### src/rtl/jtag_rx_pkg.sv
// Shared types and defaults for the JTAG TDI word receiver (and later the TDO transmitter).
package jtag_rx_pkg;

   typedef enum logic [1:0] {
      RX_IDLE  = 2'd0,
      RX_SHIFT = 2'd1,
      RX_DONE  = 2'd2
   } rx_state_t;

   localparam int DEFAULT_WIDTH = 32;

endpackage

### src/rtl/jtag_word_receiver_if.sv
// Shift-DR handshake and word outputs of the TDI receiver.
// The overflow signal exists only when JTAG_RX_OVERFLOW_EN is defined.
interface jtag_word_receiver_if
   import jtag_rx_pkg::*;
#(
   parameter int WIDTH = DEFAULT_WIDTH
);
   localparam int CNT_W = $clog2(WIDTH + 1);

   logic             enable;
   logic             tdi;
   logic [WIDTH-1:0] data;
   logic [CNT_W-1:0] count;
   logic             valid;
   logic             busy;
   logic             done;
`ifdef JTAG_RX_OVERFLOW_EN
   logic             overflow;
`endif

   modport master (
      output enable, tdi,
      input  data, count, valid, busy, done
`ifdef JTAG_RX_OVERFLOW_EN
      , overflow
`endif
   );

   modport slave (
      input  enable, tdi,
      output data, count, valid, busy, done
`ifdef JTAG_RX_OVERFLOW_EN
      , overflow
`endif
   );

endinterface

### src/rtl/jtag_word_receiver.sv
// Shifts a WIDTH-bit word in from TDI MSB-first during Shift-DR and latches it with a valid pulse.
// Optional JTAG_RX_OVERFLOW_EN adds a sticky flag for bits shifted past WIDTH.
//
// state    | meaning
// RX_IDLE  | waiting for Shift-DR; count held at 0
// RX_SHIFT | capturing bits, count = bits taken so far
// RX_DONE  | word latched; further TDI bits ignored until enable drops
module jtag_word_receiver
   import jtag_rx_pkg::*;
#(
   parameter int WIDTH = DEFAULT_WIDTH
) (
   input  logic                 clk_tck,
   input  logic                 reset,
   jtag_word_receiver_if.slave  rx
);
   localparam int CNT_W = $clog2(WIDTH + 1);

   rx_state_t        state_q, state_d;
   logic [WIDTH-1:0] shreg_q, shreg_d;
   logic [WIDTH-1:0] data_q, data_d;
   logic [CNT_W-1:0] count_q, count_d;
   logic             valid_q, valid_d;
   logic [WIDTH-1:0] shifted;
`ifdef JTAG_RX_OVERFLOW_EN
   logic             ovf_q, ovf_d;
`endif

   assign shifted = {shreg_q[WIDTH-2:0], rx.tdi};

   always_ff @(posedge clk_tck or posedge reset) begin
      if (reset) begin
         state_q <= RX_IDLE;
         shreg_q <= '0;
         data_q  <= '0;
         count_q <= '0;
         valid_q <= 1'b0;
`ifdef JTAG_RX_OVERFLOW_EN
         ovf_q   <= 1'b0;
`endif
      end else begin
         state_q <= state_d;
         shreg_q <= shreg_d;
         data_q  <= data_d;
         count_q <= count_d;
         valid_q <= valid_d;
`ifdef JTAG_RX_OVERFLOW_EN
         ovf_q   <= ovf_d;
`endif
      end
   end

   always_comb begin
      state_d = state_q;
      shreg_d = shreg_q;
      data_d  = data_q;
      count_d = count_q;
      valid_d = 1'b0;
`ifdef JTAG_RX_OVERFLOW_EN
      ovf_d   = ovf_q;
`endif
      case (state_q)
         RX_IDLE: begin
            count_d = '0;
            if (rx.enable) begin
               shreg_d = shifted;
               count_d = CNT_W'(1);
               state_d = RX_SHIFT;
            end
         end
         RX_SHIFT: begin
            if (!rx.enable) begin
               // Early Exit1-DR: drop the partial word, keep the last good one.
               count_d = '0;
               state_d = RX_IDLE;
            end else if (count_q == CNT_W'(WIDTH - 1)) begin
               shreg_d = shifted;
               data_d  = shifted;
               count_d = CNT_W'(WIDTH);
               valid_d = 1'b1;
               state_d = RX_DONE;
            end else begin
               shreg_d = shifted;
               count_d = count_q + CNT_W'(1);
            end
         end
         RX_DONE: begin
            if (!rx.enable) begin
               count_d = '0;
               state_d = RX_IDLE;
`ifdef JTAG_RX_OVERFLOW_EN
               ovf_d   = 1'b0;
`endif
            end else begin
`ifdef JTAG_RX_OVERFLOW_EN
               ovf_d   = 1'b1;
`endif
            end
         end
         default: begin
            count_d = '0;
            state_d = RX_IDLE;
         end
      endcase
   end

   assign rx.data  = data_q;
   assign rx.count = count_q;
   assign rx.valid = valid_q;
   assign rx.busy  = (state_q == RX_SHIFT);
   assign rx.done  = (state_q == RX_DONE);
`ifdef JTAG_RX_OVERFLOW_EN
   assign rx.overflow = ovf_q;
`endif

endmodule

### src/flat_wrapper.sv
// flat-port wrapper written by rule: the top's interface ports become plain ports
module jtag_word_receiver_flat import jtag_rx_pkg::*;
#(
   parameter int WIDTH = DEFAULT_WIDTH
)
  (clk_tck, reset, rx_enable, rx_tdi, rx_data, rx_count, rx_valid, rx_busy, rx_done);
  jtag_word_receiver_if #(.WIDTH(WIDTH)) rx_i ();
  input  logic clk_tck;
  input  logic reset;
  input wire logic [$bits(rx_i.enable)-1:0] rx_enable;
  input wire logic [$bits(rx_i.tdi)-1:0] rx_tdi;
  output wire logic [$bits(rx_i.data)-1:0] rx_data;
  output wire logic [$bits(rx_i.count)-1:0] rx_count;
  output wire logic [$bits(rx_i.valid)-1:0] rx_valid;
  output wire logic [$bits(rx_i.busy)-1:0] rx_busy;
  output wire logic [$bits(rx_i.done)-1:0] rx_done;
  assign rx_i.enable = rx_enable;
  assign rx_i.tdi = rx_tdi;
  assign rx_data = rx_i.data;
  assign rx_count = rx_i.count;
  assign rx_valid = rx_i.valid;
  assign rx_busy = rx_i.busy;
  assign rx_done = rx_i.done;
  jtag_word_receiver #(.WIDTH(WIDTH)) u_core (.clk_tck(clk_tck), .reset(reset), .rx(rx_i));
endmodule
### config.mk
export PLATFORM = asap7
export DESIGN_NAME = jtag_word_receiver_flat
export DESIGN_NICKNAME = d
export VERILOG_FILES = /design/src/rtl/jtag_rx_pkg.sv /design/src/rtl/jtag_word_receiver_if.sv /design/src/rtl/jtag_word_receiver.sv /design/src/flat_wrapper.sv
export SDC_FILE = /design/constraint.sdc
export NUM_CORES = 1
export LEC_CHECK = 0
export BUFFER_PORTS_ARGS = -buffer_cell BUFx2_ASAP7_75t_R
export CORE_MARGIN = 0.5
export CORE_UTILIZATION = 52
export CORNER = TC
export CTS_CLUSTER_DIAMETER = 30
export DETAILED_ROUTE_END_ITERATION = 16
export GPL_TIMING_DRIVEN = 1
export PLACE_DENSITY = 0.88
export SYNTH_ARGS = -nofsm -noshare
export SYNTH_HDL_FRONTEND = slang
export SYNTH_SLANG_ARGS = --single-unit
### constraint.sdc
# times in ps, capacitances in fF
create_clock -name clk_tck -period 260 [get_ports clk_tck]
set_clock_uncertainty 5 [all_clocks]
set_input_delay 13 -clock clk_tck [delete_from_list [all_inputs] [get_ports clk_tck]]
set_output_delay 13 -clock clk_tck [all_outputs]
set_load 3 [all_outputs]
==> flow_summary.toml, run 1 <==
[run_status]
status = "complete, but fails checks"
violations = "negative hold slack, negative setup slack"

[final_layout]
final_core_util_pct = 65.42
area_growth_pct = 23.43
final_area_sq_um = 58.76
seq_area_sq_um = 27.29
drive_above_1_share_pct = 32.41
final_nets = 431
num-fill-cells = 443
diodes = 0
multi_input_comb_area_sq_um = 16.53

[logic_synthesis]
synth.cell_area_sq_um = 47.60
synth.area.top_cells = "DFFASRHQNx1 (57%), AOI21x1 (15%), OA21x2 (7.7%)"
yosysMostFrequentCell = "DFFASRHQNx1"
synth.avg_cell_area_sq_um = 0.1625
syn_inst = 293
yosys_register_bits = 72
synth_top_area_cell = "DFFASRHQNx1"
yosys_warnings = 1
synth_top_flop_cell = "DFFASRHQNx1"
ys_types = 25
synth_top_area_share_pct = 57.34
synth_commonest_cells = "DFFASRHQNx1 (72), AOI21x1 (61), INVx1 (42)"
synth-async-reset-ratio_pct = 100.0
ys_seq_area_share_pct = 57.34

[timing]
setup_viol = 4
final.min_clock_period_ps = 262.6
fin_setup_tns_ps = -6.346
tightestPinTransition_ps = 133.0
grt_setup_unrepaired = "true"
hold_viol_final = 1
fin_crit_sh_pct = 101.0
slew_violations = 0
whs_ps = -0.2936
setup_ws_ps = -2.571
fmax_mhz = 3808
relSlewSlack_pct = 58.43

[min_path]
hold_path_class = "primary input to asynchronous set/reset pin"

[route]
drtPass1Iterations = 4
drt_iter0_markers = 78
drcViolationCount = 0
routed_wl_microns = 788
avgRoutedWirePerCell_microns = 1.570
viasPerCell = 6.281
vias = 3153
detail-route-antenna-nets = 0

[placed_design]
gp_congestion = 0.5145
dpl.hpwl_microns = 516.6
io_buffers = 44
place_area_sq_um = 55.83
place_ws_ps = 7.207

[grt]
grt_pass1_vias = 2911
grt_max_degree = 73
grt_pass1_wl_mm = 1.337
grtUsageTotal_pct = 9.284
gr-total-overflow = 0

[worst_setup_path]
path_cells = "OR3x1 > OR4x1 > BUFx6f > NOR2x2 > BUFx6f > AOI21x1"
r2r_end = "u_core.rx.data[26]$_DFFE_PP0P_"
criticalPathCategory = "flip-flop to flip-flop"
cp-start-kind = "flip-flop"
cp_max_fo = 28
critPathMostFrequentCell = "BUFx6f"
crit-reg2reg-launch = "u_core.rx.count[0]$_DFFE_PP0P_"
cp_slowest_cell = "DFFASRHQNx1"
cp_top_family = "simple AND/OR/NAND/NOR gates"
critPathMaxStageDelay_ps = 68
rr_worst_depth = 6
reg2reg_slack_ps = -3
cp_num_buf_inv = 2
arrival_ps = 314
crit_path_end_kind = "flip-flop"
cp.required_ps = 311

[power]
total_power_w = 0.0005820
power_per_cell_area_nw_per_um2 = 9905
leakagePower_nw = 49.26
ir_worst_vdd_v = 0.002818

[floorplan]
pin_count = 45
placementRows = 35
core-area_sq_um = 89.81
die_w_microns = 10.57
start_util_pct = 53.00
die_h_microns = 10.57
design.die.area_sq_um = 111.7

[job]
cap_viol_max_count = 0

[clock_tree]
clock_sinks = 72
cts_tree = "built"
clockRootBuffer = "BUFx2"
cts_buffers = 9
htree_levels = 3
clk_pin_slew_ps = 36
clkLatencyLatePin_ps = 64
cts.path.max_buffers = 2
## stage by stage
stage / hold slack (ps) / std cells
floorplan: 18.67 / 364
global placement: 36.86 / 473
detailed placement: 37.20 / 473
CTS: 2.804 / 502
global route: 0.2460 / 502
finish: -0.2936 / 502
## how the worst max path moves through the flow
stage	start	to	slack, ps	depth (start not counted)
finish	u_core.rx.count[0]$_DFFE_PP0P_	u_core.rx.data[26]$_DFFE_PP0P_	-3	6
CTS	u_core.state_q[1]$_DFFE_PP0P_	u_core.rx.count[4]$_DFFE_PP0P_	2	6
detailed placement	u_core.rx.count[1]$_DFFE_PP0P_	u_core.rx.data[0]$_DFFE_PP0P_	7	6
floorplan	u_core.rx.count[0]$_DFFE_PP0P_	u_core.rx.data[7]$_DFFE_PP0P_	-1	6
global placement	u_core.rx.count[1]$_DFFE_PP0P_	u_core.rx.data[0]$_DFFE_PP0P_	13	6
global route	u_core.rx.count[0]$_DFFE_PP0P_	u_core.rx.data[26]$_DFFE_PP0P_	-3	5
## registers in the layout, indices dropped and copies added (netlist names)
| signal | count |
|---|---|
| u_core.rx.data | 32 |
| u_core.shreg_q | 31 |
| u_core.rx.valid | 1 |
| u_core.rx.count | 6 |
| u_core.state_q | 2 |
## per-layer routing
metal	share of wire, %	vias up	wire, microns	track usage (%)
M1	-	1169	-	-
M2	34	1726	268	22.38
M3	52	229	412	18.44
M4	11	29	88	2.634
M5	2.3	0	18	2.350
M6	0	0	0	0
M7	0	-	0	0
## cell families after synthesis
group,after synthesis,share of synthesized area [%]
flops,72,57.34
other cells,1,0.09188
compound gates,109,25.54
buf+inv,65,8.086
simple gates,46,8.943
## cell usage in the layout, fill, tap and decap left out, drive strengths merged
cell type / instances
BUF: 87
DFFASRHQN: 72
TIEHI: 72
AOI21: 61
INV: 46
OA21: 36
AND3: 31
AO21: 4
AND2: 4
OR4: 3
NOR2: 2
OR3: 2
OAI21: 2
AO22: 2
OA211: 2
NAND2: 2
AOI22: 1
OR2: 1
NOR3: 1
AO33: 1
## cell type report
class / instances / area share (%)
clock inverter: 4 / 0.5707
sequential: 72 / 46.45
tie: 72 / 5.360
multi-input combinational: 155 / 28.14
tap: 70 / 3.474
timing repair buffer: 75 / 10.99
inverter: 42 / 3.176
clock buffer: 12 / 1.836
## report_power, final
group	internal, W	switching, W
Clock	0.0000710	0.000115
Combinational	0.0000244	0.0000396
Sequential	0.000305	0.0000267
## timing repair
item                                    4_1_cts  5_1_grt
setup buffers                                 7        0
hold buffers                                  5        0
hold endpoints to repair                     74        0
cloned                                        1        0
endpoints found under the setup margin        2       29
resized for setup                             1        5
## tightest hold or removal path, cell delays in order
cell and delay [ps]:
BUFx2 15, BUFx2 17, BUFx2 18, INVx2 7, BUFx6f 38
(Power assumes the default switching activity.)
==> inputs of run 2 (changes only) <==
- BUFFER_PORTS_ARGS: -buffer_cell BUFx2_ASAP7_75t_R -> -buffer_cell BUFx4_ASAP7_75t_R
- GPL_TIMING_DRIVEN: 1 -> 0
- TNS_END_PERCENT: default -> 10
==> flow_summary.toml, run 2 (synthesized netlist as in run 1, its figures left out) <==
[clock_tree]
clk_pin_slew_ps = 35
cts.path.max_buffers = 2
clockRootBuffer = "BUFx2"
clock_sinks = 72
cts_tree = "built"
clkLatencyLatePin_ps = 64
htree_levels = 3
cts_buffers = 9

[grt]
gr-total-overflow = 0
grt_pass1_wl_mm = 1.356
grt_max_degree = 30
grt_pass1_vias = 3015
grtUsageTotal_pct = 9.522

[power]
p_int_w = 0.0004307
power_per_cell_area_nw_per_um2 = 10070
swShare_pct = 29.76
ir_worst_vdd_v = 0.002911
leakagePower_nw = 54.19
p_comb_share_pct = 11.2
clock_power_share_pct = 34.7
power.switching_w = 0.0001825
sequentialPowerShare_pct = 54.1

[worst_setup_path]
critPathMaxStageDelay_ps = 75
crit_path_end_kind = "flip-flop"
critPathMostFrequentCell = "BUFx6f"
criticalPathCategory = "flip-flop to flip-flop"
cp-start-kind = "flip-flop"
cp_max_fo = 10
arrival_ps = 303
path_cells = "OR3x1 > OR4x1 > BUFx6f > BUFx6f > OA21x2 > AOI21x1"
cp.required_ps = 300
cp_slowest_cell = "DFFASRHQNx1"

[timing]
fin_crit_sh_pct = 101.2
grt_setup_unrepaired = "true"
whs_ps = 17.98
hold_viol_final = 0
slew_violations = 0
relSlewSlack_pct = 66.18
final.min_clock_period_ps = 263.0
tightestPinTransition_ps = 108.2
setup_ws_ps = -3.034
fmax_mhz = 3802
setup_viol = 27
fin_setup_tns_ps = -38.22

[route]
avgRoutedWirePerCell_microns = 1.587
drtPass1Iterations = 3
viasPerCell = 6.322
routed_wl_microns = 808
drcViolationCount = 0
drt_iter0_markers = 42
vias = 3218
detail-route-antenna-nets = 0

[floorplan]
placementRows = 35
design.die.area_sq_um = 111.7
die_w_microns = 10.57
pin_count = 45
die_h_microns = 10.57
start_util_pct = 53.00
core-area_sq_um = 89.81

[placed_design]
io_buffers = 44
dpl.hpwl_microns = 585.1
gp_congestion = 0.5273
dp.cells = 480

[final_layout]
final_cell_mix = "DFFASRHQNx1 (72), TIEHIx1 (72), AOI21x1 (61)"
final_core_util_pct = 67.81
instances_no_fill = 509
diodes = 0
drive_above_1_share_pct = 33.03
final_nets = 438
largest_reg_flops = 32
area_growth_pct = 27.93
num-fill-cells = 456

[run_status]
status = "complete, but fails checks"
violations = "negative setup slack"

[min_path]
hold_path_class = "primary input to flip-flop"

[job]
cap_viol_max_count = 0
## run 2: cell count changes in the layout (fill, tap and decap cells not counted), sizes merged
| cell | change |
|---|---|
| BUF | +8 |
| INV | -1 |
## run 2: repair_timing
| item | 4_1_cts | 5_1_grt |
|---|---|---|
| endpoints found under the setup margin | 34 | 36 |
| resized for setup | 5 | 4 |
| endpoints found under the hold margin | 25 | 4 |
| pin swaps | 3 | 1 |
| setup buffers | 6 | 0 |
| hold buffers | 5 | 2 |
## run 2: critical path: cells and delay by family, from the launching register on
kind | cells | cell delay (ps)
DFF | 1 | 75
AOI/OAI and AO/OA | 2 | 39
and+or+nand+nor | 2 | 76
buffers and inverters | 2 | 46
## run 2: per-stage QoR
step	total power, W	cell area (sq um)	setup WS, ps
3_5_place_dp	0.0004074	57.93	-18.51
5_1_grt	0.0006299	60.90	-11.09
3_3_place_gp	0.0004034	57.33	-15.95
4_1_cts	0.0006129	60.58	-1.237
2_1_floorplan	0.0003934	50.80	-0.9847
6_report	0.0006133	60.90	-3.034
## run 2: layout make-up
type                    count  area [sq um]  area share (%)
flip-flops and latches     72         27.29           44.82
multi-input cells         155         16.48           27.05
repair buffers             59         6.109           10.03
tie cells                  72         3.149           5.171
plain buffers              23         2.318           3.807
well taps                  70         2.041           3.352
inverters                  42         1.852           3.040
clock buffers              13         1.414           2.322
clock inverters             3        0.2479          0.4070
## run 2: power groups by stage
stage	Clock, W	Combinational, W	Sequential, W
6_report	0.000213	0.0000686	0.000332
5_1_grt	0.000224	0.0000724	0.000333
4_1_cts	0.000213	0.0000676	0.000332
3_5_place_dp	0	0.0000648	0.000343
3_3_place_gp	0	0.0000601	0.000343
2_1_floorplan	0	0.0000535	0.000340
## run 2: final timing paths
kind	cells after the start	to	slack, ps	from
min	4	u_core.rx.count[5]$_DFFE_PP0P_	18	rx_enable
max in group asynchronous	7	u_core.rx.data[10]$_DFFE_PP0P_	124	reset
min reg2reg	1	u_core.rx.data[31]$_DFFE_PP0P_	48	u_core.shreg_q[30]$_DFFE_PP0P_
min in group asynchronous	5	u_core.rx.data[26]$_DFFE_PP0P_	21	reset
max	6	u_core.rx.data[3]$_DFFE_PP0P_	-3	u_core.rx.count[1]$_DFFE_PP0P_
max reg2reg	6	u_core.rx.data[3]$_DFFE_PP0P_	-3	u_core.rx.count[1]$_DFFE_PP0P_
## run 2: layer usage
| metal | global-route usage, % | wire (microns) |
|---|---|---|
| M7 | 0 | 0 |
| M6 | 0 | 0 |
| M5 | 2.995 | 21 |
| M4 | 2.305 | 81 |
| M3 | 19.73 | 433 |
| M2 | 21.71 | 271 |
==> inputs of run 3 (changes only) <==
- SETUP_SLACK_MARGIN: default -> 15.0
==> flow_summary.toml, run 3 (synthesized netlist as in run 1, its figures left out) <==
[clock_tree]
clk_pin_slew_ps = 36
clkLatencyLatePin_ps = 65
cts.path.max_buffers = 2
clock_sinks = 72
clockRootBuffer = "BUFx2"
cts_tree = "built"
htree_levels = 3
cts_buffers = 9

[final_layout]
seq_area_sq_um = 27.29
diodes = 0
largest_reg_flops = 32
drive_above_1_share_pct = 34.30
multi_input_comb_area_sq_um = 16.68
area_growth_pct = 30.14
final_nets = 445
final_core_util_pct = 68.98
num-fill-cells = 417
final_cell_mix = "DFFASRHQNx1 (72), TIEHIx1 (72), AOI21x1 (61)"

[placed_design]
gp_congestion = 0.5343
dpl.hpwl_microns = 584.5
io_buffers = 44

[floorplan]
die_h_microns = 10.57
die_w_microns = 10.57
start_util_pct = 53.00
design.die.area_sq_um = 111.7
placementRows = 35
core-area_sq_um = 89.81
pin_count = 45

[route]
drtPass1Iterations = 4
route.m4.wl_microns = 99
routed_wl_microns = 847
vias = 3309
avgRoutedWirePerCell_microns = 1.641
wl_m3_microns = 448
viasPerCell = 6.413
drcViolationCount = 0
detail-route-antenna-nets = 0
drt_iter0_markers = 102
drt-m2-wl_microns = 276

[worst_setup_path]
critPathMaxStageDelay_ps = 70
cp_top_family = "simple AND/OR/NAND/NOR gates"
cp_slowest_cell = "DFFASRHQNx1"
cp_num_cells = 6
path_cells = "OR3x1 > OR4x1 > BUFx6f > BUFx6f > OA21x2 > AOI21x1"
criticalPathCategory = "flip-flop to flip-flop"
cp-start-kind = "flip-flop"
cp_num_buf_inv = 2
critPathMostFrequentCell = "BUFx6f"
cp.required_ps = 300
rr_worst_depth = 6
crit_path_end_kind = "flip-flop"
cp_max_fo = 10
arrival_ps = 301

[power]
ir_worst_vdd_v = 0.003304
swShare_pct = 30.45
power.switching_w = 0.0001839
p_comb_share_pct = 11.7
leakagePower_nw = 56.62
sequentialPowerShare_pct = 55.0
p_int_w = 0.0004201
clock_power_share_pct = 33.3
power_per_cell_area_nw_per_um2 = 9751

[timing]
grt_setup_unrepaired = "true"
fmax_mhz = 3837
fin_setup_tns_ps = -0.6070
setup_ws_ps = -0.6070
final.min_clock_period_ps = 260.6
whs_ps = 15.33
tightestPinTransition_ps = 59.62
relSlewSlack_pct = 81.37
fin_crit_sh_pct = 100.2
slew_violations = 0
setup_viol = 1
hold_viol_final = 0

[grt]
grt_max_degree = 32
grt_pass1_vias = 3065
gr-total-overflow = 0
grt_pass1_wl_mm = 1.421
grtUsageTotal_pct = 10.08

[run_status]
status = "complete, but fails checks"
violations = "negative setup slack"

[job]
cap_viol_max_count = 0

[min_path]
hold_path_class = "primary input to flip-flop"
hold_depth = 4
-- run 3: final timing paths --
| check | startpoint | endpoint | slack [ps] |
|---|---|---|---|
| worst max-delay path | u_core.rx.count[0]$_DFFE_PP0P_ | u_core.rx.data[24]$_DFFE_PP0P_ | -0.6 |
| worst min-delay path | rx_enable | u_core.rx.count[5]$_DFFE_PP0P_ | 15 |
| worst max register to register | u_core.rx.count[0]$_DFFE_PP0P_ | u_core.rx.data[24]$_DFFE_PP0P_ | -0.6 |
| worst min register to register | u_core.shreg_q[30]$_DFFE_PP0P_ | u_core.rx.data[31]$_DFFE_PP0P_ | 48 |
| max in group asynchronous | reset | u_core.shreg_q[2]$_DFFE_PP0P_ | 170 |
| min in group asynchronous | reset | u_core.shreg_q[21]$_DFFE_PP0P_ | 19 |
-- run 3: worst min-delay path: stages --
cell and delay, ps:
BUFx2 15, BUFx4 26, BUFx2 29, OA21x2 22
-- run 3: repair_timing --
action / CTS / global route
endpoints found under the hold margin: 42 / 1
pin swaps: 3 / 1
setup buffers: 7 / 0
gates cloned: 5 / 0
endpoints found under the setup margin: 39 / 38
hold buffers: 8 / 1
resized for setup: 16 / 7
-- run 3: per-stage QoR --
stage / std cells / total power [W] / setup slack, ps / instance area, sq um
2_1_floorplan: 364 / 0.0003934 / 1.400 / 50.86
3_3_place_gp: 478 / 0.0004035 / -12.96 / 57.39
3_5_place_dp: 480 / 0.0004074 / -19.67 / 58.04
4_1_cts: 515 / 0.0006022 / 3.373 / 61.59
5_1_grt: 516 / 0.0006198 / -7.450 / 61.95
6_report: 516 / 0.0006041 / -0.6070 / 61.95
-- run 3: final cells by class --
type	instances	area share [%]
plain buffers	22	3.930
clock buffers	12	2.000
clock inverters	4	0.4707
inverters	42	3.012
multi-input cells	156	26.92
flip-flops and latches	72	44.06
well taps	70	3.295
tie cells	72	5.084
repair buffers	66	11.23
-- run 3: metal layers --
metal | global-route usage (%) | up-vias | part of all wire (%)
M1 | - | 1198 | -
M2 | 22.48 | 1814 | 33
M3 | 20.71 | 258 | 53
M4 | 3.439 | 39 | 12
M5 | 2.919 | 0 | 2.6
M6 | 0 | 0 | 0
M7 | 0 | - | 0
-- run 3: power groups by stage --
stage	sequential [W]	clock, W	combinational (W)
global placement	0.000343	0	0.0000601
CTS	0.000332	0.000201	0.0000692
global route	0.000333	0.000212	0.0000748
floorplan	0.000340	0	0.0000535
detailed placement	0.000342	0	0.0000649
finish	0.000332	0.000201	0.0000709
